$ cat config.mk
export PLATFORM = asap7
export DESIGN_NAME = lot_sensor_debounce
export DESIGN_NICKNAME = d
export VERILOG_FILES = /design/src/rtl/lot_sensor_debounce.sv
export SDC_FILE = /design/constraint.sdc
export NUM_CORES = 1
export LEC_CHECK = 0
export BUFFER_PORTS_ARGS = -buffer_cell BUFx4_ASAP7_75t_R
export CAP_MARGIN = 20
export CORE_MARGIN = 1
export CORE_UTILIZATION = 40
export CORNER = TC
export CTS_CLUSTER_SIZE = 25
export DETAILED_ROUTE_END_ITERATION = 7
export GPL_TIMING_DRIVEN = 0
export RECOVER_POWER = 100
export SLEW_MARGIN = 20
export SYNTH_ARGS = -nofsm -noshare
export SYNTH_HDL_FRONTEND = slang
export SYNTH_SLANG_ARGS = --single-unit
$ cat constraint.sdc
# times in ps, capacitances in fF
create_clock -name clk -period 490 [get_ports clk]
set_input_delay 73.5 -clock clk [delete_from_list [all_inputs] [get_ports clk]]
set_output_delay 73.5 -clock clk [all_outputs]
set_load 0.5 [all_outputs]
$ cat src/rtl/lot_sensor_debounce.sv
// Two-channel debounce and edge extraction for the lot gate sensors A and B.
// Optional stuck-high detection is built only when LOT_STUCK_DETECT_EN is defined.

module lot_debounce_channel #(
    parameter int STABLE_CYCLES = 500_000,
    parameter int STUCK_CYCLES  = 500_000_000,
    parameter int CNT_W         = $clog2(STABLE_CYCLES + 1)
) (
    input  logic clk,
    input  logic reset,
    input  logic raw,
    output logic level,
    output logic rise,
    output logic fall,
    output logic stuck
);

    typedef enum logic [1:0] {
        LO,
        CHK_HI,
        HI,
        CHK_LO
    } state_t;

    localparam logic [CNT_W-1:0] LAST     = CNT_W'(STABLE_CYCLES - 1);
    localparam bit               ONE_SHOT = (STABLE_CYCLES == 1);

    state_t           state;
    logic [CNT_W-1:0] cnt;
    logic             going_hi;
    logic             going_lo;

    // With a single-sample window a change is accepted straight from the settled state.
    assign going_hi = raw  && ((state == CHK_HI && cnt == LAST) || (ONE_SHOT && state == LO));
    assign going_lo = !raw && ((state == CHK_LO && cnt == LAST) || (ONE_SHOT && state == HI));

    always_ff @(posedge clk) begin
        if (reset) begin
            state <= LO;
            cnt   <= '0;
            level <= 1'b0;
            rise  <= 1'b0;
            fall  <= 1'b0;
        end else begin
            rise <= 1'b0;
            fall <= 1'b0;
            case (state)
                LO: begin
                    if (going_hi) begin
                        state <= HI;
                        cnt   <= '0;
                        level <= 1'b1;
                        rise  <= 1'b1;
                    end else if (raw) begin
                        state <= CHK_HI;
                        cnt   <= CNT_W'(1);
                    end
                end
                CHK_HI: begin
                    if (!raw) begin
                        state <= LO;
                        cnt   <= '0;
                    end else if (going_hi) begin
                        state <= HI;
                        cnt   <= '0;
                        level <= 1'b1;
                        rise  <= 1'b1;
                    end else begin
                        cnt <= cnt + CNT_W'(1);
                    end
                end
                HI: begin
                    if (going_lo) begin
                        state <= LO;
                        cnt   <= '0;
                        level <= 1'b0;
                        fall  <= 1'b1;
                    end else if (!raw) begin
                        state <= CHK_LO;
                        cnt   <= CNT_W'(1);
                    end
                end
                CHK_LO: begin
                    if (raw) begin
                        state <= HI;
                        cnt   <= '0;
                    end else if (going_lo) begin
                        state <= LO;
                        cnt   <= '0;
                        level <= 1'b0;
                        fall  <= 1'b1;
                    end else begin
                        cnt <= cnt + CNT_W'(1);
                    end
                end
                default: begin
                    state <= LO;
                    cnt   <= '0;
                    level <= 1'b0;
                end
            endcase
        end
    end

`ifdef LOT_STUCK_DETECT_EN
    localparam int            SW        = $clog2(STUCK_CYCLES + 1);
    localparam logic [SW-1:0] STUCK_MAX = SW'(STUCK_CYCLES);

    logic [SW-1:0] stuck_cnt;

    // Cleared on the same edge the level falls, so stuck drops together with the fall strobe.
    always_ff @(posedge clk) begin
        if (reset || !level || going_lo) begin
            stuck_cnt <= '0;
            stuck     <= 1'b0;
        end else if (stuck_cnt != STUCK_MAX) begin
            stuck_cnt <= stuck_cnt + SW'(1);
            stuck     <= (stuck_cnt + SW'(1) == STUCK_MAX);
        end
    end
`else
    assign stuck = 1'b0;
`endif

endmodule

module lot_sensor_debounce #(
    parameter int STABLE_CYCLES = 500_000,
    parameter int STUCK_CYCLES  = 500_000_000,
    parameter int CNT_W         = $clog2(STABLE_CYCLES + 1)
) (
    input  logic clk,
    input  logic reset,
    input  logic raw_a,
    input  logic raw_b,
    output logic a,
    output logic b,
    output logic a_rise,
    output logic a_fall,
    output logic b_rise,
    output logic b_fall,
    output logic stuck_a,
    output logic stuck_b
);

    lot_debounce_channel #(
        .STABLE_CYCLES(STABLE_CYCLES),
        .STUCK_CYCLES (STUCK_CYCLES),
        .CNT_W        (CNT_W)
    ) u_chan_a (
        .clk  (clk),
        .reset(reset),
        .raw  (raw_a),
        .level(a),
        .rise (a_rise),
        .fall (a_fall),
        .stuck(stuck_a)
    );

    lot_debounce_channel #(
        .STABLE_CYCLES(STABLE_CYCLES),
        .STUCK_CYCLES (STUCK_CYCLES),
        .CNT_W        (CNT_W)
    ) u_chan_b (
        .clk  (clk),
        .reset(reset),
        .raw  (raw_b),
        .level(b),
        .rise (b_rise),
        .fall (b_fall),
        .stuck(stuck_b)
    );

endmodule
==> Word-level counts from Yosys, hierarchy flattened <==
Cells that the tools add are included.
{ "word_totals": {"elab_cells": 108, "in_bits": 4, "regBits": 48, "output_inout_bits": 8} }
{ "classes": {"mux": 58, "add_sub_neg": 2, "n_reduce_logical": 18, "n_eq_ne": 20} }
{ "op_table": {"columns": ["op", "n"], "rows": [
  ["$mux W19", 16],
  ["$pmux W19 S4", 2],
  ["$add A19 B1 Y19 const B", 2],
  ["$eq A19 B19 Y1 const B", 2],
  ["$mux W2", 16],
  ["$ne A3 B2 Y1 const B", 8],
  ["$mux W1", 16],
  ["$pmux W2 S4", 2],
  ["$eq A2 B2 Y1 const B", 4],
  ["$logic_and A1 B1 Y1", 8],
  ["$ne A2 B2 Y1 const B", 4],
  ["$pmux W1 S2", 4],
  ["$pmux W1 S4", 2],
  ["$reduce_and A2 Y1", 4],
  ["$reduce_and A4 Y1", 2],
  ["$eq A2 B1 Y1 const B", 2],
  ["$logic_not A2 Y1", 2],
  ["$logic_not A1 Y1", 2]
]} }

==> Depth between registers and ports, before layout <==
Gate-level depths: netlist of the first run.
{ "depth": {"depth_word": 6, "ltp_mapped": 8, "mapped_depth_nobuf": 5} }

==> Modules after synthesis <==
A second synthesis of the first run with hierarchy kept.
{ "hier_totals": {"hier_cells": 285, "hier_area_um2": 37.573} }
{ "modules_own_cells": {"columns": ["module", "area_per_inst_um2", "cells_each", "n_inst", "seq_area_each_um2"], "rows": [
  ["lot_debounce_channel at u_chan_b", 20.704, 166, 1, 6.998],
  ["lot_debounce_channel at u_chan_a", 16.869, 119, 1, 6.998]
]} }

==> Worst setup path after synthesis of the first run <==
Ideal clock, no wire load.
{ "synth_timing": {"path_kind": "register -> register", "from": "reg u_chan_b.cnt[0]", "to": "reg u_chan_b.cnt[13]", "period_less_slack_ps": 296.3, "stages_incl_launch_ff": 8, "path_buffers": 2, "t_arrival_ps": 291.0, "setup_time_ps": 5.3, "path_slack_ps": 193.7, "cell_sequence": "DFFHQNx1 OR5x1 OR5x1 OR4x1 OA211x2 BUFx6f BUFx6f AND2x2"} }
{ "synth_between": {"elab_chain_len": 6, "elab_cells_between_ends": 16, "cone_classes": "1 x add/sub; 3 x eq/ne; 7 x mux; 5 x reduce/logical"} }
{ "synth_lines": {"columns": ["element", "line_no", "text"], "rows": [
  ["from (decl)", "29", "logic [CNT_W-1:0] cnt;"],
  ["from (signal assigned)", "69", "cnt <= cnt + CNT_W'(1);"],
  ["from (signal assigned)", "93", "cnt <= cnt + CNT_W'(1);"],
  ["branches (longest 6 deep; another with $add A19 B1 Y19)", null, null]
]} }
Parallel ways; which one is timed is not known.
A chain may end at the register's enable or synchronous reset.

==> Worst setup path in the final report of the first run <==
Same ends and word-level chain as after synthesis.

==> results of run 1 <==
## registers in the layout, summed over array words and instances, names as in the netlist
register	count
u_chan_a.fall	1
u_chan_a.cnt	19
u_chan_b.fall	1
u_chan_b.state	2
u_chan_b.level	1
u_chan_a.level	1
u_chan_b.rise	1
u_chan_b.cnt	19
u_chan_a.state	2
u_chan_a.rise	1
## logic make-up (layout without fill, tap and decap cells)
kind of cell              after synthesis  in the layout  share of synthesized area [%]
and+or+nand+nor                       127            127                          35.86
DFF                                    48             48                          42.23
buffers and inverters                  36             52                          6.071
AOI/OAI and AO/OA                      27             27                          9.415
xor gates and xnor gates               13             13                          6.291
other                                   1              2                         0.1320
## power by group through the flow
stage | logic (mW) | clock network (mW) | registers, mW
global placement | 0.00949 | 0 | 0.122
detailed placement | 0.00955 | 0 | 0.122
floorplan | 0.00782 | 0 | 0.122
finish | 0.00879 | 0.0729 | 0.117
global route | 0.00932 | 0.0776 | 0.117
CTS | 0.00957 | 0.0749 | 0.117
## placed cells by master (no fill, tap or decap)
| master | netlist | final |
|---|---|---|
| DFFHQNx1 | 48 | 48 |
| AND3x1 | 29 | 29 |
| INVx1 | 27 | 27 |
| OR4x1 | 21 | 21 |
| NAND2x1 | 21 | 21 |
| OR3x1 | 16 | 16 |
| BUFx2 | 5 | 15 |
| AND2x2 | 14 | 14 |
| OAI21x1 | 10 | 10 |
| XOR2x2 | 8 | 8 |
| OR2x2 | 8 | 8 |
| OA211x2 | 8 | 8 |
| BUFx4 | 0 | 8 |
| OR5x1 | 7 | 7 |
| AO21x1 | 6 | 6 |
| NOR2x1 | 6 | 6 |
| XNOR2x2 | 5 | 5 |
| NOR3x1 | 3 | 3 |
| TIELOx1 | 1 | 2 |
| OR4x2 | 1 | 1 |
| AOI21x1 | 1 | 1 |
| AO221x1 | 1 | 1 |
| AO211x2 | 1 | 1 |
| AND4x1 | 1 | 1 |
| BUFx24 | 0 | 1 |
| BUFx4f | 0 | 1 |
## worst reg2reg max path, stage by stage, from the launching register on
cell and delay (ps):
DFFHQNx1 74, OR5x1 55, OR5x1 53, OR4x1 34, OA211x2 35, BUFx2 30
BUFx2 38, AND2x2 29
## path summary, 6_finish.rpt
check             depth (start not counted)                 to  slack, ps       startpoint
setup / recovery                          7   u_chan_b.cnt[13]        144  u_chan_b.cnt[0]
setup reg to reg                          7   u_chan_b.cnt[13]        144  u_chan_b.cnt[0]
hold / removal                            2  u_chan_b.state[0]         35            reset
hold reg to reg                           2    u_chan_a.cnt[3]         64  u_chan_a.cnt[3]
## layout make-up
cell class	instances	area share (%)
plain buffers	9	1.786
clock buffers	8	2.698
inverters	27	3.214
multi-input cells	167	46.51
flip-flops and latches	48	38.10
well taps	66	5.238
tie cells	2	0.2381
repair buffers	8	2.222
## per-layer routing
layer	global-route usage [%]	up-vias	share of wire [%]
M2	13.27	1100	47
M4	1.610	8	6.6
M5	1.433	0	1.8
M6	0	0	0
M7	0	-	0
M1	-	901	-
M3	9.285	84	44
==> results.json, run 1 <==
{
  "finalHoldViolations": 0,
  "gr-total-overflow": 0,
  "cts_buffers": 5,
  "swShare_pct": 21.62,
  "power.density_nw_per_um2": 5403,
  "io_pins": 12,
  "yosys_warnings": 1,
  "hold_class": "in2reg",
  "yosysTopAreaCell": "DFFHQNx1",
  "regArea_sq_um": 14.00,
  "maxCapViolations": 0,
  "rsz0062_at_grt": "no",
  "worstPathArrival_ps": 405,
  "place_congestion": 0.5194,
  "stdcell_area_sq_um": 36.74,
  "layout_min_cycle_time_ps": 345.5,
  "placed_area_sq_um": 35.93,
  "critPathMaxFanout": 10,
  "grtUsageTotal_pct": 5.229,
  "syn_area_sq_um": 33.14,
  "drtAntennaViolNets": 0,
  "die_area_sq_um": 123.3,
  "clock-skew-final_ps": 7.167,
  "required_ps": 550,
  "core-area_sq_um": 80.83,
  "drive_above_1_share_pct": 26.02,
  "clockBufferDepth": 2,
  "path_delay_family": "simple AND/OR/NAND/NOR gates",
  "outcome": "complete, no violations",
  "min_period_over_period_pct": 70.52,
  "p_sw_uw": 42.91,
  "worst_slack_ps": 144.5,
  "yosys_most_used_dff": "DFFHQNx1",
  "drv_slew": 0,
  "internal-power_uw": 155.6,
  "async_flop_share_pct": 0,
  "ir_drop_uv": 1459,
  "worstMarginPinSlew_ps": 62.08,
  "post-place-cells": 327,
  "synth.yosys.seq_area_share_pct": 42.23,
  "postCtsSetupRepairBufs": 0,
  "yosysMostFrequentCell": "DFFHQNx1",
  "critical_path.slowest_cell": "DFFHQNx1",
  "wirelength_microns": 497,
  "ctsResizeCount": 0,
  "layout.nets": 272,
  "ys_seq_elements": 48,
  "numClockSinks": 48,
  "setup_violations": 0,
  "yosys.cell_types.count": 25,
  "end_kind": "flop",
  "p_total_uw": 198.5,
  "first_pass_iters": 3,
  "htree_levels": 2,
  "hpwlAfterDp_microns": 362.3,
  "clockPowerShare_pct": 36.7,
  "final.setup.tns_ps": 0,
  "viasPerCell": 6.248,
  "slowest_delay_ps": 74,
  "vias": 2093,
  "syn-instance-count": 252,
  "yosysTopAreaCellShare_pct": 42.23,
  "multi_input_area_sq_um": 17.09,
  "drc_errors": 0,
  "initialDrtViolationCount": 57,
  "p_comb_share_pct": 4.4,
  "dp_slack_ps": 167.2,
  "num-fill-cells": 425,
  "area_growth_pct": 10.87,
  "cts-root-buf": "BUFx2",
  "die_w_microns": 11.10,
  "synth_area_leaders": "DFFHQNx1 (42%), AND3x1 (7.7%), OR4x1 (6.5%)",
  "wl_m4_microns": 33,
  "synth_top_cells_by_count": "DFFHQNx1 (48), AND3x1 (29), INVx1 (27)",
  "seq_power_share_pct": 58.8,
  "timing.hold.ws_ps": 35.04,
  "die_h_microns": 11.10,
  "startpoint_type": "flop",
  "portBuffers": 8,
  "final_util_pct": 45.45,
  "syn_area_per_cell_sq_um": 0.1315,
  "grt_start_max_net_pins": 15,
  "clk_pin_slew_ps": 44,
  "num_rows": 33,
  "grt_pass1_wl_microns": 848,
  "final_cells": 335,
  "drt-m2-wl_microns": 233,
  "crit_chain": "OR5x1, OR5x1, OR4x1, OA211x2, BUFx2, BUFx2, AND2x2",
  "critPathKind": "reg2reg",
  "m3WireLength_microns": 221,
  "postCtsHoldBufs": 0,
  "fmax_ghz": 2.894,
  "p_leak_nw": 32.51,
  "path_buf_inv": 2,
  "cts_tree": "done",
  "insertedDiodeCount": 0,
  "routedWlPerCell_microns": 1.484,
  "slew_headroom_pct": 80.60,
  "grt_pass1_vias": 1922,
  "clock_latency_ps": 57,
  "start_util_pct": 41.00
}
Note: power is estimated with default switching activity, not from simulation.
==> run 2, diff against run 1 <==
==> constraint.sdc (replaced) <==
# times in ps, capacitances in fF
create_clock -name clk -period 330 [get_ports clk]
set_input_delay 49.5 -clock clk [delete_from_list [all_inputs] [get_ports clk]]
set_output_delay 49.5 -clock clk [all_outputs]
set_load 0.5 [all_outputs]
==> run 2 against run 1 <==
Effect of this change:
- sequential share of layout area decreased by 0.27 points
- total power increased by 50%
- flip-flop and latch count unchanged
- global-route usage is the same
- register-to-register slack got worse by 130 ps
- clock skew is 0.32 ps higher
- sequential power up 48%
- clock power rose by 50%
- die area did not move
- design area up 0.71%
- core utilization increased by 0.32 points
- critical endpoint is now u_chan_a.cnt[15]
==> results.json, run 2 (synthesized netlist as in run 1, its figures left out) <==
{
  "layout_min_cycle_time_ps": 319.1,
  "grt_pass1_wl_microns": 848,
  "slowest_delay_ps": 69,
  "startpoint_type": "flop",
  "power.density_nw_per_um2": 8022,
  "drtAntennaViolNets": 0,
  "insertedDiodeCount": 0,
  "drv_slew": 0,
  "clk_pin_slew_ps": 45,
  "gr-total-overflow": 0,
  "grtUsageTotal_pct": 5.229,
  "rsz0062_at_grt": "no",
  "worstMarginPinSlew_ps": 62.04,
  "reg.largest.list": "u_chan_a.cnt x19, u_chan_b.cnt x19",
  "required_ps": 385,
  "worst_slack_ps": 10.93,
  "maxCapViolations": 0,
  "initialDrtViolationCount": 50,
  "crit_chain": "OR4x1, OR4x1, OR4x1, AND3x1, BUFx3, BUFx3, AND2x2",
  "dp_slack_ps": 18.38,
  "ir_drop_uv": 2189,
  "io_pins": 12,
  "m4_usage_pct": 1.610,
  "critPathKind": "reg2reg",
  "critical_path.slowest_cell": "DFFHQNx1",
  "hold_class": "in2reg",
  "clockBufferDepth": 2,
  "drc_errors": 0,
  "final.setup.tns_ps": 0,
  "layout.nets": 273,
  "grt_pass1_vias": 1922,
  "wl_m4_microns": 30,
  "hpwlAfterDp_microns": 362.3,
  "finalHoldViolations": 0,
  "die_w_microns": 11.10,
  "cts-root-buf": "BUFx2",
  "critPathMaxFanout": 10,
  "first_pass_iters": 4,
  "drive_above_1_share_pct": 26.30,
  "slew_headroom_pct": 80.61,
  "final_cell_mix": "DFFHQNx1 (48), AND3x1 (29), INVx1 (27), OR4x1 (21), NAND2x1 (21)",
  "postCtsSetupRepairBufs": 0,
  "routedWlPerCell_microns": 1.485,
  "area_growth_pct": 11.66,
  "num_rows": 33,
  "ctsResizeCount": 0,
  "vias": 2134,
  "place_congestion": 0.5194,
  "die_area_sq_um": 123.3,
  "grt_start_max_net_pins": 15,
  "cts_tree": "done",
  "end_kind": "flop",
  "crit_path_frequent_cell": "OR4x1",
  "min_period_over_period_pct": 96.69,
  "numClockSinks": 48,
  "worstPathArrival_ps": 374,
  "outcome": "complete, no violations",
  "die_h_microns": 11.10,
  "grt.busiest_layer": "M2",
  "clock-skew-final_ps": 7.491,
  "htree_levels": 2,
  "layout_commonest_cell": "DFFHQNx1",
  "drt-m2-wl_microns": 238,
  "portBuffers": 8,
  "clock_latency_ps": 58,
  "grt_use_m3_pct": 9.285,
  "core-area_sq_um": 80.83,
  "viasPerCell": 6.351,
  "wirelength_microns": 499,
  "fmax_ghz": 3.134,
  "start_util_pct": 41.00,
  "setup_violations": 0,
  "m3WireLength_microns": 221,
  "p_leak_nw": 33.06,
  "cts_buffers": 5,
  "postCtsHoldBufs": 0,
  "grt_use_m2_pct": 13.27
}
run 2: area by class of cell:
cell class	count	area [sq um]
multi-input combinational	167	17.09
clock buffer	8	0.9914
timing repair buffer	9	0.9040
buffer	9	0.8311
inverter	27	1.181
tap	66	1.925
tie	2	0.08748
fill	425	43.83
sequential	48	14.00
run 2: power by group:
group	switching [mW]	leakage [nW]	internal (mW)	total (mW)
clock network	0.0550	1.26	0.0539	0.109
registers	0.00179	10.5	0.172	0.173
logic	0.00788	21.3	0.00670	0.0146
total	0.0646	33.1	0.232	0.297
run 2: through the flow:
stage | hold WS, ps | cell area [sq um] | total power, mW | util, % | std cells
floorplan | 51.55 | 33.18 | 0.1928 | - | 253
global placement | 65.52 | 35.93 | 0.1955 | 44.44 | 327
detailed placement | 65.60 | 35.93 | 0.1956 | 44.44 | 327
CTS | 10.28 | 36.92 | 0.2988 | 45.67 | 335
global route | 8.428 | 37.00 | 0.3040 | 45.78 | 336
finish | 10.89 | 37.00 | 0.2969 | 45.78 | 336
run 2: routing by layer:
layer,vias to the layer above,part of all wire (%)
M1,903,-
M2,1142,48
M3,79,44
M4,10,6.0
M5,0,1.8
M6,0,0
M7,-,0
run 2: path summary, 6_finish.rpt:
check	from	end	slack (ps)	cells past startpoint
worst max register to register	u_chan_a.cnt[0]	u_chan_a.cnt[15]	11	7
worst min-delay path	reset	u_chan_b.state[0]	11	2
worst min register to register	u_chan_a.cnt[3]	u_chan_a.cnt[3]	64	2
worst max-delay path	u_chan_a.cnt[0]	u_chan_a.cnt[15]	11	7
run 2: worst max-delay path: cells and delay by family, from the launching register on:
kind          cells  cell delay, ps
buf+inv           2              55
flops             1              69
simple gates      5             192
==> run 3, diff against run 2 <==
--- a/config.mk
+++ b/config.mk
@@ -14,6 +14,7 @@
 export DETAILED_ROUTE_END_ITERATION = 7
 export GPL_TIMING_DRIVEN = 0
 export RECOVER_POWER = 100
+export REMOVE_ABC_BUFFERS = 1
 export SLEW_MARGIN = 20
 export SYNTH_ARGS = -nofsm -noshare
 export SYNTH_HDL_FRONTEND = slang
==> run 3 against run 2 <==
Effect of this change:
- flip-flop and latch count did not move
- critical endpoint is now u_chan_b.cnt[15]
- clock skew down 0.54 ps
- count of clock-buffer cells in the layout shrank 3
- critical path type unchanged
- critical path depth shrank 2
- die area unchanged
- sequential power hardly changed
- core utilization is 1.3 points lower
- worst hold slack improved by 2.6 ps
- clock power fell by 37%
==> results.json, run 3 (synthesized netlist as in run 1, its figures left out) <==
{
  "required_ps": 387,
  "grtUsageTotal_pct": 4.928,
  "startpoint_type": "flop",
  "num_rows": 33,
  "htree_levels": 2,
  "p_total_uw": 255.2,
  "start_util_pct": 41.00,
  "grt_pass1_wl_microns": 817,
  "p_sw_uw": 60.99,
  "gr-total-overflow": 0,
  "stdcell_area_sq_um": 35.95,
  "critPathMaxFanout": 13,
  "hpwlAfterDp_microns": 335.8,
  "path_delay_family": "simple AND/OR/NAND/NOR gates",
  "numClockSinks": 48,
  "drtAntennaViolNets": 0,
  "ir_drop_uv": 2073,
  "final_cell_mix": "DFFHQNx1 (48), AND3x1 (28), INVx1 (27), OR4x1 (21), NAND2x1 (21)",
  "worstMarginPinSlew_ps": 98.48,
  "initialDrtViolationCount": 67,
  "drt-m2-wl_microns": 227,
  "p_leak_nw": 31.33,
  "internal-power_uw": 194.2,
  "final.setup.tns_ps": 0,
  "hold_class": "in2reg",
  "m3WireLength_microns": 219,
  "swShare_pct": 23.90,
  "wl_m4_microns": 26,
  "crit_chain": "OR5x1, OR5x1, OR4x1, OA211x2, OA211x2",
  "reg.largest.list": "u_chan_a.cnt x19, u_chan_b.cnt x19",
  "power.density_nw_per_um2": 7098,
  "end_kind": "flop",
  "drive_above_1_share_pct": 24.43,
  "path_buf_inv": 0,
  "maxCapViolations": 0,
  "reg2reg_depth": 5,
  "io_pins": 12,
  "postCtsHoldBufs": 0,
  "drc_errors": 0,
  "fmax_ghz": 3.144,
  "clock-skew-final_ps": 6.953,
  "seq_power_share_pct": 67.9,
  "layout_min_cycle_time_ps": 318.1,
  "wirelength_microns": 479,
  "critical_path.slowest_cell": "DFFHQNx1",
  "die_area_sq_um": 123.3,
  "slowest_delay_ps": 69,
  "min_period_over_period_pct": 96.40,
  "placed_area_sq_um": 35.20,
  "outcome": "complete, no violations",
  "core-area_sq_um": 80.83,
  "worstPathArrival_ps": 376,
  "routedWlPerCell_microns": 1.460,
  "die_h_microns": 11.10,
  "grt_pass1_vias": 1954,
  "first_pass_iters": 3,
  "insertedDiodeCount": 0,
  "clockPowerShare_pct": 27.0,
  "clock_latency_ps": 56,
  "cts_buffers": 5,
  "layout.nets": 267,
  "setup_violations": 0,
  "vias": 2072,
  "grt_start_max_net_pins": 19,
  "post-place-cells": 319,
  "p_comb_share_pct": 5.1,
  "worstHoldPathCells": 2,
  "clockBufferDepth": 2,
  "portBuffers": 9,
  "drv_slew": 0,
  "layout_commonest_cell": "DFFHQNx1",
  "area_growth_pct": 8.492,
  "critPathKind": "reg2reg",
  "viasPerCell": 6.317,
  "final_cells": 328,
  "place_congestion": 0.5166,
  "cts_tree": "done",
  "rsz0062_at_grt": "no",
  "finalHoldViolations": 0,
  "cp_num_cells": 5,
  "cts-root-buf": "BUFx2",
  "clk_pin_slew_ps": 42,
  "die_w_microns": 11.10,
  "slew_headroom_pct": 69.23
}
[run 3: cell type report]
class	count	area, sq um
inverters	27	1.181
well taps	66	1.925
fillers	406	44.88
clock buffers	5	0.3645
multi-input cells	167	17.10
tie cells	2	0.08748
flip-flops and latches	48	14.00
repair buffers	12	1.225
clock inverters	1	0.07290
[run 3: through the flow]
| stage | utilization [%] | hold WS [ps] | setup slack [ps] |
|---|---|---|---|
| finish | 44.48 | 13.47 | 11.88 |
| global route | 44.48 | 10.27 | 7.583 |
| CTS | 44.08 | 12.38 | 4.884 |
| detailed placement | 43.54 | 65.98 | 8.841 |
| global placement | 43.54 | 65.37 | 6.635 |
| floorplan | - | 46.37 | 27.30 |
[run 3: power by group through the flow]
stage | registers (mW) | clock network (mW) | logic [mW]
floorplan | 0.181 | 0 | 0.00852
global placement | 0.181 | 0 | 0.0116
detailed placement | 0.181 | 0 | 0.0116
CTS | 0.173 | 0.0716 | 0.0117
global route | 0.173 | 0.0750 | 0.0138
finish | 0.173 | 0.0688 | 0.0130
[run 3: metal layers]
layer	GRT usage (%)	share of wire [%]
M7	0	0
M6	0	0
M5	1.160	1.3
M4	1.577	5.4
M3	9.210	46
M2	12.07	47
[run 3: final timing paths]
path              startpoint  slack [ps]           endpoint
max          u_chan_b.cnt[1]          12   u_chan_b.cnt[15]
min                    reset          13  u_chan_b.state[0]
max reg2reg  u_chan_b.cnt[1]          12   u_chan_b.cnt[15]
min reg2reg  u_chan_a.cnt[3]          64    u_chan_a.cnt[3]
[run 3: timing repair]
| item | 4_1_cts | 5_1_grt |
|---|---|---|
| setup buffers | 0 | 3 |
| endpoints found under the setup margin | 0 | 5 |
| hold endpoints to repair | 0 | 0 |
| resized for setup | 0 | 1 |
